### src/rtl/skin_likelihood_classifier_if.sv
// Pixel-stream interface for skin_likelihood_classifier.
// The master drives the Gaussian distance stream and frame sync; the slave returns
// the mask stream and the frame statistics.
// Optional macro: LIKELIHOOD_OUT_EN adds the likelihood_out signal.
interface skin_likelihood_classifier_if #(
    parameter int unsigned CNT_W = 20
);
    logic [9:0]       gauss_A_in;
    logic             ien;
    logic             vsync_in;
    logic             skin_mask;
    logic             oen;
    logic [CNT_W-1:0] skin_count;
    logic             count_valid;
`ifdef LIKELIHOOD_OUT_EN
    logic [7:0]       likelihood_out;

    modport master (
        output gauss_A_in, ien, vsync_in,
        input  skin_mask, oen, skin_count, count_valid, likelihood_out
    );

    modport slave (
        input  gauss_A_in, ien, vsync_in,
        output skin_mask, oen, skin_count, count_valid, likelihood_out
    );
`else
    modport master (
        output gauss_A_in, ien, vsync_in,
        input  skin_mask, oen, skin_count, count_valid
    );

    modport slave (
        input  gauss_A_in, ien, vsync_in,
        output skin_mask, oen, skin_count, count_valid
    );
`endif
endinterface

### src/rtl/skin_likelihood_classifier.sv
// Skin likelihood classifier.
// Maps the Gaussian Cb/Cr distance to a likelihood through a 64-entry exp ROM,
// thresholds it into a per-pixel skin mask (2-clk pipeline), and counts skin pixels
// per frame, reporting the count on each rising edge of vsync_in.
// Optional macro: LIKELIHOOD_OUT_EN exposes the stage-2 likelihood on likelihood_out.
module skin_likelihood_classifier #(
    parameter logic [7:0]  TH    = 8'd94,
    parameter int unsigned CNT_W = 20
) (
    input  logic                           clk,
    input  logic                           rst_n,
    skin_likelihood_classifier_if.slave    bus
);

    localparam logic [CNT_W-1:0] ACC_MAX = '1;

    logic [5:0]       w_rom_idx;
    logic [7:0]       w_rom_l;
    logic             w_unused_lsb;
    logic             w_fs;
    logic             w_hit;

    logic [7:0]       r_l;
    logic             r_v1;
    logic             r_skin_mask;
    logic             r_oen;
    logic             r_vs_d;
    logic [CNT_W-1:0] r_acc;
    logic [CNT_W-1:0] r_skin_count;
    logic             r_count_valid;
`ifdef LIKELIHOOD_OUT_EN
    logic [7:0]       r_likelihood;
`endif

    // The low 4 distance bits fall below the ROM resolution.
    assign w_rom_idx    = bus.gauss_A_in[9:4];
    assign w_unused_lsb = ^bus.gauss_A_in[3:0];

    // Likelihood ROM: round(255 * exp(-16*i/128)); entries 50..63 round to 0.
    always_comb begin
        w_rom_l = 8'd0;
        case (w_rom_idx)
            6'd0:  w_rom_l = 8'd255;
            6'd1:  w_rom_l = 8'd225;
            6'd2:  w_rom_l = 8'd199;
            6'd3:  w_rom_l = 8'd175;
            6'd4:  w_rom_l = 8'd155;
            6'd5:  w_rom_l = 8'd136;
            6'd6:  w_rom_l = 8'd120;
            6'd7:  w_rom_l = 8'd106;
            6'd8:  w_rom_l = 8'd94;
            6'd9:  w_rom_l = 8'd83;
            6'd10: w_rom_l = 8'd73;
            6'd11: w_rom_l = 8'd64;
            6'd12: w_rom_l = 8'd57;
            6'd13: w_rom_l = 8'd50;
            6'd14: w_rom_l = 8'd44;
            6'd15: w_rom_l = 8'd39;
            6'd16: w_rom_l = 8'd35;
            6'd17: w_rom_l = 8'd30;
            6'd18: w_rom_l = 8'd27;
            6'd19: w_rom_l = 8'd24;
            6'd20: w_rom_l = 8'd21;
            6'd21: w_rom_l = 8'd18;
            6'd22: w_rom_l = 8'd16;
            6'd23: w_rom_l = 8'd14;
            6'd24: w_rom_l = 8'd13;
            6'd25: w_rom_l = 8'd11;
            6'd26: w_rom_l = 8'd10;
            6'd27: w_rom_l = 8'd9;
            6'd28: w_rom_l = 8'd8;
            6'd29: w_rom_l = 8'd7;
            6'd30: w_rom_l = 8'd6;
            6'd31: w_rom_l = 8'd5;
            6'd32: w_rom_l = 8'd5;
            6'd33: w_rom_l = 8'd4;
            6'd34: w_rom_l = 8'd4;
            6'd35: w_rom_l = 8'd3;
            6'd36: w_rom_l = 8'd3;
            6'd37: w_rom_l = 8'd2;
            6'd38: w_rom_l = 8'd2;
            6'd39: w_rom_l = 8'd2;
            6'd40: w_rom_l = 8'd2;
            6'd41: w_rom_l = 8'd2;
            6'd42: w_rom_l = 8'd1;
            6'd43: w_rom_l = 8'd1;
            6'd44: w_rom_l = 8'd1;
            6'd45: w_rom_l = 8'd1;
            6'd46: w_rom_l = 8'd1;
            6'd47: w_rom_l = 8'd1;
            6'd48: w_rom_l = 8'd1;
            6'd49: w_rom_l = 8'd1;
            default: w_rom_l = 8'd0;
        endcase
    end

    // Stage 1: registered ROM lookup and valid.
    always_ff @(posedge clk) begin
        if (!rst_n) begin
            r_l  <= 8'd0;
            r_v1 <= 1'b0;
        end else begin
            r_l  <= w_rom_l;
            r_v1 <= bus.ien;
        end
    end

    // Stage 2: threshold into the mask; bubbles force the mask low.
    always_ff @(posedge clk) begin
        if (!rst_n) begin
            r_skin_mask <= 1'b0;
            r_oen       <= 1'b0;
        end else begin
            r_skin_mask <= r_v1 & (r_l >= TH);
            r_oen       <= r_v1;
        end
    end

`ifdef LIKELIHOOD_OUT_EN
    // Stage 2 likelihood copy, zero outside valid cycles.
    always_ff @(posedge clk) begin
        if (!rst_n) begin
            r_likelihood <= 8'd0;
        end else begin
            r_likelihood <= r_v1 ? r_l : 8'd0;
        end
    end

    assign bus.likelihood_out = r_likelihood;
`endif

    // A skin pixel present at the frame edge belongs to the new frame.
    assign w_fs  = bus.vsync_in & ~r_vs_d;
    assign w_hit = r_oen & r_skin_mask;

    // Frame-edge detect and saturating per-frame skin accumulator.
    always_ff @(posedge clk) begin
        if (!rst_n) begin
            r_vs_d        <= 1'b0;
            r_acc         <= '0;
            r_skin_count  <= '0;
            r_count_valid <= 1'b0;
        end else begin
            r_vs_d <= bus.vsync_in;
            if (w_fs) begin
                r_skin_count  <= r_acc;
                r_count_valid <= 1'b1;
                r_acc         <= CNT_W'(w_hit);
            end else begin
                r_count_valid <= 1'b0;
                if (w_hit && (r_acc != ACC_MAX)) begin
                    r_acc <= r_acc + CNT_W'(1);
                end
            end
        end
    end

    assign bus.skin_mask   = r_skin_mask;
    assign bus.oen         = r_oen;
    assign bus.skin_count  = r_skin_count;
    assign bus.count_valid = r_count_valid;

endmodule
### src/flat_wrapper.sv
// flat-port wrapper written by rule: the top's interface ports become plain ports
module skin_likelihood_classifier_flat 
#(
    parameter logic [7:0]  TH    = 8'd94,
    parameter int unsigned CNT_W = 20
)
  (clk, rst_n, bus_gauss_A_in, bus_ien, bus_vsync_in, bus_skin_mask, bus_oen, bus_skin_count, bus_count_valid);
  skin_likelihood_classifier_if #(.CNT_W(CNT_W)) bus_i ();
  input  logic clk;
  input  logic rst_n;
  input wire logic [$bits(bus_i.gauss_A_in)-1:0] bus_gauss_A_in;
  input wire logic [$bits(bus_i.ien)-1:0] bus_ien;
  input wire logic [$bits(bus_i.vsync_in)-1:0] bus_vsync_in;
  output wire logic [$bits(bus_i.skin_mask)-1:0] bus_skin_mask;
  output wire logic [$bits(bus_i.oen)-1:0] bus_oen;
  output wire logic [$bits(bus_i.skin_count)-1:0] bus_skin_count;
  output wire logic [$bits(bus_i.count_valid)-1:0] bus_count_valid;
  assign bus_i.gauss_A_in = bus_gauss_A_in;
  assign bus_i.ien = bus_ien;
  assign bus_i.vsync_in = bus_vsync_in;
  assign bus_skin_mask = bus_i.skin_mask;
  assign bus_oen = bus_i.oen;
  assign bus_skin_count = bus_i.skin_count;
  assign bus_count_valid = bus_i.count_valid;
  skin_likelihood_classifier #(.TH(TH), .CNT_W(CNT_W)) u_core (.clk(clk), .rst_n(rst_n), .bus(bus_i));
endmodule
### config.mk
export PLATFORM = ihp-sg13g2
export DESIGN_NAME = skin_likelihood_classifier_flat
export DESIGN_NICKNAME = d
export VERILOG_FILES = /design/src/rtl/skin_likelihood_classifier_if.sv /design/src/rtl/skin_likelihood_classifier.sv /design/src/flat_wrapper.sv
export SDC_FILE = /design/constraint.sdc
export NUM_CORES = 1
export LEC_CHECK = 0
export BUFFER_PORTS_ARGS = -buffer_cell sg13g2_buf_4
export CORE_MARGIN = 20
export CORE_UTILIZATION = 59
export CTS_CLUSTER_SIZE = 7
export DETAILED_ROUTE_END_ITERATION = 10
export HOLD_SLACK_MARGIN = 0.03
export PLACE_DENSITY = 0.85
export SYNTH_ARGS = -nofsm -noshare
export SYNTH_HDL_FRONTEND = slang
export SYNTH_SLANG_ARGS = --single-unit
export TNS_END_PERCENT = 50
### constraint.sdc
create_clock -name clk -period 2.05 [get_ports clk]
set_input_delay 0.205 -clock clk [delete_from_list [all_inputs] [get_ports clk]]
set_output_delay 0.205 -clock clk [all_outputs]
set_load 0.005 [all_outputs]
# Word-level counts from Yosys, hierarchy flattened
# Memories as Yosys holds them, arrays and structs flattened. A register that Yosys moved wholly into a read port is not among the register bits.
# Index checks and enable logic that the tools add are counted.
op_classes:
  eq_ne: 1
  mux: 3
  bitwise_logic: 5
  magnitude_cmp: 1
  shifts: 0
  n_reduce_logical: 4
  mul: 0
  div_mod_pow: 0
  n_addsub: 1
op_table:
  columns: ["cell", "n"]
  rows:
  - ["$add A20 B1 Y20 const B", 1]
  - ["$ne A20 B20 Y1 const B", 1]
  - ["$ge A8 B7 Y1 const B", 1]
  - ["$and A1 B1 Y1", 3]
  - ["$mux W1", 3]
  - ["$not A1 Y1", 2]
  - ["$reduce_bool A2 Y1", 1]
  - ["$reduce_or A2 Y1", 1]
  - ["$logic_and A1 B1 Y1", 1]
  - ["$logic_not A1 Y1", 1]
word_totals:
  input_bits: 14
  output_inout_bits: 23
  latch_bits: 0
  ff_bits: 45
  rom_bits: 512
  mem_bits_rw: 0
  n_memories: 1
memory_table:
  columns: ["memory", "depth", "word_bits", "read_ports", "rd_clocked_by_memory_dff", "wr", "line", "rtl"]
  rows:
  - ["(name not given)", 64, 8, 1, 1, 0, "skin_likelihood_classifier.sv:42", "case (w_rom_idx)"]

# Logic depth before layout (Yosys ltp)
# Gate-level depths: netlist (run 1).
logic_depth:
  word_depth: 4
  mapped_depth: 6
  ltp_nobuf: 5

# Worst setup path after synthesis (run 1)
# No wires, ideal clock.
synth_path:
  path_kind: "reg-to-reg"
  startpoint: "reg u_core.r_acc[3]"
  endpoint: "reg u_core.r_acc[12]"
  t_required_ns: 1.928
  path_buffers: 0
  slack_ns: 0.893
  setup_ns: 0.122
  arrival_ns: 1.035
  stages_incl_launch_ff: 6
  path_cell_list: "dfrbpq_1 -> nand4_1 -> nor4_2 -> nand4_1 -> xor2_1 -> nor2_1"
synth_between:
  elab_chain_len: 2
  elab_cells_between_ends: 3
synth_lines:
  columns: ["element", "line", "rtl"]
  rows:
  - ["start, declared", "skin_likelihood_classifier.sv:28", "logic [CNT_W-1:0] r_acc;"]
  - ["start signal, assigned", "skin_likelihood_classifier.sv:148", "r_acc <= CNT_W'(w_hit);"]
  - ["start signal, assigned", "skin_likelihood_classifier.sv:152", "r_acc <= r_acc + CNT_W'(1);"]
  - ["parallel branches: the longest is 2 deep, another holds $add A20 B1 Y20", null, null]
# Several ways; the timed one is not identified.
# A chain may end at the register's enable or synchronous reset.

# Worst setup path after layout (run 1)
# Same ends and word-level chain as after synthesis.

==> flow_metrics.py, run 1 <==
metrics = {
    "run_status": {
        "run_status": "finished, final reports clean",
    },
    "die": {
        "rows": 22,
        "die_x_microns": 127,
        "taps": 0,
        "initial_utilization": 0.621,
        "die_area_sq_um": 16200,
        "fp.dieH_microns": 127,
        "core-area_sq_um": 7220,
        "ios": 37,
    },
    "finish": {
        "fin_util": 0.759,
        "nets": 373,
        "post-route-cell-area_sq_um": 5480,
        "area_growth_pct": 22.3,
        "fill_cells": 331,
        "n_antenna_cell": 0,
        "drive_gt1_frac": 0.119,
    },
    "route": {
        "drc": 0,
        "dr.pass1.iters": 4,
        "ant_nets": 0,
        "initialDrtViolationCount": 133,
        "routed_via_density": 5.44,
        "wl_mm": 7.17,
        "vias": 1963,
        "wl_per_cell_microns": 19.9,
    },
    "cts": {
        "cts_buffers": 9,
        "cts_setup_buffers": 0,
        "cts_resized": 0,
        "cts_tree": "built",
        "root_buffer": "buf_4",
        "h-tree-depth": 3,
        "hold_buffers": 0,
        "cts_max_path_buffers": 2,
        "clock_sinks": 52,
        "clkTransAtPathRegs_ns": 0.05,
        "worstSkewPairLatency_ns": 0.24,
    },
    "logic_synthesis": {
        "yosysMostFrequentCell": "dfrbpq_1",
        "ys_ff_latch": 52,
        "ys_top_cells_by_count": "dfrbpq_1, inv_1, a22oi_1, nor2_1, a21oi_1",
        "netlist_instances": 263,
        "synth_area_sq_um": 4480,
        "synth_top_area_frac": 0.568,
        "ys_warn_count": 1,
        "yosysTopAreaCell": "dfrbpq_1",
        "synth_ff_type": "dfrbpq_1",
        "synthTopCellsByArea": "dfrbpq_1, a22oi_1, nor2_1",
        "syn_avg_cell_area_sq_um": 17.0,
        "ys_seq_area_frac": 0.568,
        "synthDistinctLibCells": 25,
    },
    "pwr": {
        "finalPower_mw": 1.84,
        "p_per_area_nw_per_um2": 335,
        "ir_drop_uv": 2770,
        "leakage_nw": 135,
    },
    "setup_path": {
        "crit_fanout": 7,
        "worst_ep_required_time_ns": 2.16,
        "crit_path_start_kind": "flop",
        "worstSetupPathType": "reg -> reg",
        "critical_path_arrival_ns": 1.49,
        "cp-end-kind": "flop",
    },
    "grt": {
        "antenna_found_initial": 0,
        "groute.usage.overall": 0.0642,
        "grt_pass1_vias": 1943,
        "grt_pass1_wl_mm": 11.7,
        "globalRouteOverflowTotal": 0,
        "grt_max_degree": 9,
    },
    "run": {
        "cap_violations": 0,
    },
    "placement": {
        "place_congestion": 0.476,
        "portBuffers": 32,
        "hpwl_mm": 5.77,
        "place_area_sq_um": 5330,
    },
    "timing": {
        "drv_slew": 0,
        "period_share": 0.673,
        "whs_ns": 0.121,
        "drv_fanout": 0,
        "skew_ns": 0.00974,
        "setup_violations": 0,
        "slew_headroom": 0.873,
        "setup_tns_ns": 0,
        "min_period_ns": 1.38,
        "rsz0062_at_grt": "false",
        "finalHoldViolations": 0,
        "max_freq_ghz": 0.724,
        "worst_slew_pin_slew_ns": 0.319,
    },
    "min_path": {
        "hp-class": "in -> reg",
    },
}
[power by group]
group / switching (mW) / internal [mW]
sequential: 0.00209 / 1.38
combinational: 0.0556 / 0.0318
clock: 0.204 / 0.167
[final cells by class]
class	count	area, sq um	share of cell area
Timing Repair Buffer	47	573	0.105
Multi-Input combinational cell	172	1700	0.310
Sequential cell	52	2550	0.464
Tie cell	52	377	0.0688
Clock inverter	4	21.8	0.00397
Clock buffer	9	131	0.0238
Inverter	25	136	0.0248
[critical path, cell delays in order (launching register included)]
cell and delay, ns:
dfrbpq_1 0.22, nand4_1 0.26, nor4_2 0.35, nand4_1 0.22, xor2_1 0.14, nor2_1 0.06
[metal layers]
metal | GRT usage | routed length (microns) | part of all wire | vias to the layer above
Metal1 | - | - | - | 1085
Metal2 | 0.172 | 3960 | 0.55 | 846
Metal3 | 0.0945 | 3070 | 0.43 | 32
Metal4 | 0 | 132 | 0.018 | 0
Metal5 | 0 | 0 | 0 | -
[logic make-up after synthesis]
kind of cell | count (synthesis) | synth area share
simple gates | 106 | 0.220
compound gates | 56 | 0.126
flops | 52 | 0.568
buf+inv | 38 | 0.0514
xor+xnor | 10 | 0.0324
other cells | 1 | 0.00162
[cells in the final DEF, fill, tap and decap left out, types with 2 or more instances in the layout]
cell and count:
o21ai_1 13, buf_4 41, nand3b_1 3, nor4_1 3, inv_1 29, nor3_1 10
nand3_1 4, xnor2_1 4, dfrbpq_1 52, buf_1 15, or2_1 2, nand4_1 6
a221oi_1 3, nand2_1 14, and3_1 4, nand2b_1 5, nor2b_1 9, tiehi 52
a21oi_1 16, nor2_1 24, xor2_1 6, and4_1 6, a22oi_1 24, and2_1 14
[metrics by stage]
step                      instances  worst slack, ns
final                           361            0.670
after global placement          348            0.737
after global routing            361            0.560
after detailed placement        348            0.685
after CTS                       361            0.662
after floorplan                 314            0.893
[flip-flops by register name (all words and copies together), names as in the netlist]
register                cells
u_core.bus.oen              1
u_core.r_v1                 1
u_core.r_vs_d               1
u_core.r_l                  7
u_core.bus.skin_count      20
u_core.r_acc               20
u_core.bus.skin_mask        1
u_core.bus.count_valid      1
[worst paths after layout]
path,cells after the start,from,slack [ns],endpoint
min,2,bus_ien,0.12,u_core.r_v1
min reg2reg,2,u_core.r_l[7],0.28,u_core.bus.skin_mask
max,5,u_core.r_acc[3],0.67,u_core.r_acc[12]
max reg2reg,5,u_core.r_acc[3],0.67,u_core.r_acc[12]
No activity file was read; power rests on OpenSTA's default activity.
==> run 2: changes to the inputs <==
CORE_UTILIZATION = 56   (was 59)
PLACE_DENSITY = 0.82   (was 0.85)
clock period = 1.3 ns   (was 2.05 ns; I/O delays follow)
==> run 2 against run 1 <==
Net effect: sequential share of layout area is 1.2 points lower; worst setup slack worse by 0.55 ns; largest cell class unchanged; power is 58% higher; cell area is 2.7% higher; die area is 3.7% higher; sequential cell count stayed put; sequential power is 58% higher; clock skew is 0.0053 ns lower; critical endpoint is now u_core.r_acc[13]; core utilization is 0.061 points lower; largest power group unchanged.
==> flow_metrics.py, run 2 (same netlist as run 1, synthesis figures left out) <==
metrics = {
    "setup_path": {
        "worst_r2r_path_depth": 6,
        "timing.rr.end": "u_core.r_acc[13]",
        "worstSetupPathType": "reg -> reg",
        "crit_fanout": 5,
        "crit_path_start_kind": "flop",
        "cp-end-kind": "flop",
        "r2r_slack_ns": 0.12,
        "worstReg2RegStart": "u_core.r_acc[9]",
        "critPathSlowestCell": "dfrbpq_1",
        "worst_ep_required_time_ns": 1.41,
        "crit_path_max_incr_delay_ns": 0.24,
        "crit_chain": "and4_1 > nand4_1 > buf_1 > and3_1 > xnor2_1 > nor2_1",
        "critical_path_arrival_ns": 1.29,
    },
    "timing": {
        "max_freq_ghz": 0.848,
        "min_period_ns": 1.18,
        "finalHoldViolations": 0,
        "drv_fanout": 0,
        "drv_slew": 0,
        "finalWorstSetupSlack_ns": 0.121,
        "skew_ns": 0.00448,
        "rsz0062_at_grt": "false",
        "whs_ns": 0.0641,
        "setup_tns_ns": 0,
        "period_share": 0.907,
        "slew_headroom": 0.915,
        "setup_violations": 0,
        "worst_slew_pin_slew_ns": 0.213,
    },
    "cts": {
        "cts_tree": "built",
        "root_buffer": "buf_4",
        "cts_resized": 0,
        "clkTransAtPathRegs_ns": 0.05,
        "clock_sinks": 52,
        "worstSkewPairLatency_ns": 0.23,
        "cts_buffers": 9,
        "h-tree-depth": 3,
        "cts_max_path_buffers": 2,
    },
    "run": {
        "cap_violations": 0,
    },
    "placement": {
        "hpwl_mm": 5.79,
        "place_inst": 360,
        "place_area_sq_um": 5430,
        "portBuffers": 32,
        "place_congestion": 0.520,
        "dp_slack_ns": 0.0858,
    },
    "die": {
        "fp.dieH_microns": 129,
        "core-area_sq_um": 7420,
        "die_x_microns": 129,
        "initial_utilization": 0.604,
        "taps": 0,
        "die_area_sq_um": 16800,
        "rows": 22,
        "ios": 37,
    },
    "route": {
        "dr.pass1.iters": 4,
        "vias": 2031,
        "routed_via_density": 5.39,
        "initialDrtViolationCount": 69,
        "drc": 0,
        "ant_nets": 0,
        "wl_mm": 7.35,
        "wl_per_cell_microns": 19.5,
    },
    "pwr": {
        "finalPower_mw": 2.90,
        "intPower_mw": 2.49,
        "ir_drop_uv": 6510,
        "comb_power_share": 0.049,
        "leakage_nw": 138,
        "p_per_area_nw_per_um2": 515,
        "swShare": 0.140,
        "p_seq_frac": 0.751,
        "power_switching_mw": 0.407,
        "clock_power_share": 0.200,
    },
    "finish": {
        "area_growth_pct": 25.6,
        "multi_input_area_sq_um": 1700,
        "fin_util": 0.759,
        "seq_area_sq_um": 2550,
        "final_cell_mix": "dfrbpq_1, tiehi, buf_4",
        "drive_gt1_frac": 0.130,
        "nets": 389,
        "fill_cells": 355,
        "n_antenna_cell": 0,
        "post-route-cell-area_sq_um": 5630,
        "final_cells": 377,
    },
    "min_path": {
        "worstHoldStart": "bus_vsync_in",
        "min_to": "u_core.r_vs_d",
        "min_path_cells": 2,
        "hp-class": "in -> reg",
    },
    "grt": {
        "grt_max_degree": 9,
        "globalRouteOverflowTotal": 0,
        "grt_pass1_wl_mm": 12.0,
        "antenna_found_initial": 0,
        "groute.usage.overall": 0.0645,
        "grt_pass1_vias": 2088,
    },
    "run_status": {
        "run_status": "finished, final reports clean",
    },
}
## run 2: changes by cell type in the layout (fill, tap and decap cells not counted)
cell	delta
dlygate4sd3_1	+1
buf_2	+4
buf_1	+9
buf_4	+2
## run 2: area by class of cell
| type | instances | area share |
|---|---|---|
| tie cells | 52 | 0.0670 |
| inverters | 25 | 0.0242 |
| multi-input cells | 172 | 0.302 |
| flip-flops and latches | 52 | 0.452 |
| clock buffers | 9 | 0.0232 |
| clock inverters | 4 | 0.00387 |
| repair buffers | 63 | 0.128 |
## run 2: worst max path at each step
stage	start	to	slack, ns
2_1_floorplan	u_core.r_acc[3]	u_core.r_acc[12]	0.14
6_report	u_core.r_acc[9]	u_core.r_acc[13]	0.12
4_1_cts	u_core.r_acc[4]	u_core.r_acc[18]	0.02
3_5_place_dp	u_core.r_acc[4]	u_core.r_acc[12]	0.09
5_1_grt	u_core.r_acc[9]	u_core.r_acc[13]	0.03
3_3_place_gp	u_core.r_acc[8]	u_core.r_acc[18]	0.10
## run 2: power groups by stage
| stage | Clock, mW | Sequential, mW | Combinational (mW) |
|---|---|---|---|
| floorplan | 0 | 2.21 | 0.0911 |
| global placement | 0 | 2.21 | 0.133 |
| detailed placement | 0 | 2.21 | 0.136 |
| CTS | 0.604 | 2.18 | 0.137 |
| global route | 0.664 | 2.17 | 0.161 |
| finish | 0.580 | 2.18 | 0.143 |
## run 2: critical path, delay by kind of cell (launching register included)
family | cells | cell delay [ns]
DFF | 1 | 0.24
and+or+nand+nor | 4 | 0.58
buffers and inverters | 1 | 0.14
xor gates and xnor gates | 1 | 0.09
## run 2: metal layers
layer | routed length, microns | global-route usage | up-vias
Metal3 | 3300 | 0.104 | 34
Metal5 | 24 | 0 | -
Metal4 | 165 | 0 | 2
Metal1 | - | - | 1122
Metal2 | 3860 | 0.161 | 873
## run 2: timing repair
action	4_1_cts	5_1_grt
setup buffers	0	3
hold endpoints to repair	0	1
setup endpoints to repair	0	9
hold buffers	0	1
==> run 3: changes to the inputs <==
CORE_UTILIZATION = 40   (was 56)
PLACE_DENSITY = 0.61   (was 0.82)
==> run 3 against run 2 <==
Net effect: worst hold slack better by 0.0011 ns; largest cell class unchanged; critical endpoint is now u_core.r_acc[12]; sequential cell count stayed put; clock-buffer cell count is the same; combinational power barely moved; core utilization decreased by 24 points.
==> flow_metrics.py, run 3 (same netlist as run 1, synthesis figures left out) <==
metrics = {
    "run_status": {
        "run_status": "finished, final reports clean",
    },
    "die": {
        "initial_utilization": 0.416,
        "taps": 0,
        "rows": 27,
        "core-area_sq_um": 10800,
        "fp.dieH_microns": 146,
        "ios": 37,
        "die_x_microns": 146,
        "die_area_sq_um": 21300,
    },
    "pwr": {
        "intPower_mw": 2.49,
        "comb_power_share": 0.049,
        "clock_power_share": 0.205,
        "leakage_nw": 339,
        "power_switching_mw": 0.422,
        "p_seq_frac": 0.747,
        "swShare": 0.145,
        "p_per_area_nw_per_um2": 518,
        "ir_drop_uv": 4120,
    },
    "cts": {
        "cts_buffers": 9,
        "worstSkewPairLatency_ns": 0.23,
        "clock_sinks": 52,
        "h-tree-depth": 3,
        "cts_tree": "built",
        "clkTransAtPathRegs_ns": 0.05,
        "root_buffer": "buf_4",
        "cts_resized": 0,
        "cts_setup_buffers": 0,
        "cts_max_path_buffers": 2,
    },
    "timing": {
        "slew_headroom": 0.905,
        "drv_fanout": 0,
        "worst_slew_pin_slew_ns": 0.239,
        "max_freq_ghz": 0.847,
        "period_share": 0.909,
        "finalHoldViolations": 0,
        "rsz0062_at_grt": "false",
        "setup_violations": 0,
        "min_period_ns": 1.18,
        "drv_slew": 0,
        "skew_ns": 0.00385,
        "setup_tns_ns": 0,
    },
    "placement": {
        "portBuffers": 32,
        "hpwl_mm": 5.73,
        "place_congestion": 0.496,
        "place_area_sq_um": 5450,
    },
    "route": {
        "wl_metal3_mm": 3.00,
        "metal4_length_microns": 183,
        "ant_nets": 0,
        "wl_mm": 7.28,
        "wl_per_cell_microns": 19.3,
        "dr.pass1.iters": 4,
        "routed_via_density": 5.27,
        "initialDrtViolationCount": 64,
        "drc": 0,
        "wl_metal2_mm": 4.10,
        "vias": 1987,
    },
    "setup_path": {
        "worstSetupPathType": "reg -> reg",
        "cp-end-kind": "flop",
        "crit_path_start_kind": "flop",
        "worst_ep_required_time_ns": 1.41,
        "crit_fanout": 7,
        "critical_path_arrival_ns": 1.29,
    },
    "finish": {
        "fill_cells": 658,
        "drive_gt1_frac": 0.122,
        "nets": 389,
        "n_antenna_cell": 0,
        "seq_area_sq_um": 2550,
        "final_cell_mix": "dfrbpq_1, tiehi, buf_4",
        "multi_input_area_sq_um": 1700,
        "post-route-cell-area_sq_um": 5620,
        "area_growth_pct": 25.4,
    },
    "grt": {
        "antenna_found_initial": 0,
        "grt_pass1_vias": 1952,
        "globalRouteOverflowTotal": 0,
        "grt_max_degree": 9,
        "grt_pass1_wl_mm": 11.6,
        "groute.usage.overall": 0.0483,
    },
    "run": {
        "cap_violations": 0,
    },
    "min_path": {
        "hp-class": "in -> reg",
    },
}
run 3: changes by cell type in the layout (fill, tap and decap cells not counted):
cell / previous run / this run
buf_1: 24 / 27
buf_2: 4 / 2
buf_4: 43 / 42
run 3: final timing paths:
check | cells past startpoint | slack [ns] | endpoint | from
worst max-delay path | 6 | 0.12 | u_core.r_acc[12] | u_core.r_acc[4]
worst min-delay path | 2 | 0.07 | u_core.r_vs_d | bus_vsync_in
worst max register to register | 6 | 0.12 | u_core.r_acc[12] | u_core.r_acc[4]
worst min register to register | 1 | 0.28 | u_core.bus.oen | u_core.r_v1
run 3: layout make-up:
class / instances / area share
multi-input combinational: 172 / 0.302
sequential: 52 / 0.453
clock buffer: 9 / 0.0232
clock inverter: 4 / 0.00387
inverter: 25 / 0.0242
timing repair buffer: 63 / 0.126
tie: 52 / 0.0671
run 3: power by group through the flow:
stage	Sequential, mW	Clock (mW)	Combinational [mW]
2_1_floorplan	2.21	0	0.0911
3_3_place_gp	2.21	0	0.136
3_5_place_dp	2.21	0	0.138
4_1_cts	2.17	0.625	0.138
5_1_grt	2.17	0.673	0.158
6_report	2.18	0.596	0.141
run 3: repair_timing:
action | 4_1_cts | 5_1_grt
endpoints found under the setup margin | 0 | 0
hold buffers | 0 | 1
hold endpoints to repair | 0 | 1
run 3: worst max-delay path, stage by stage (launching register included):
cell and delay, ns:
dfrbpq_1 0.21, nand4_1 0.20, nor4_2 0.16, buf_2 0.15, nand4_1 0.15, xor2_1 0.13, nor2_1 0.06
run 3: routing by layer:
metal | share of wire | GRT usage | vias up
Metal2 | 0.56 | 0.126 | 823
Metal5 | 0 | 0 | -
Metal1 | - | - | 1124
Metal3 | 0.41 | 0.0733 | 40
Metal4 | 0.025 | 0.000866 | 0
run 3: stage by stage:
stage / util / power, mW / hold WS (ns) / setup slack, ns / cells
global placement: 0.506 / 2.34 / 0.260 / 0.146 / 363
CTS: 0.520 / 2.94 / 0.0352 / 0.117 / 376
finish: 0.522 / 2.91 / 0.0652 / 0.119 / 377
global route: 0.522 / 3.00 / 0.0392 / 0.0117 / 377
floorplan: - / 2.30 / 0.212 / 0.143 / 314
detailed placement: 0.506 / 2.34 / 0.262 / 0.139 / 363
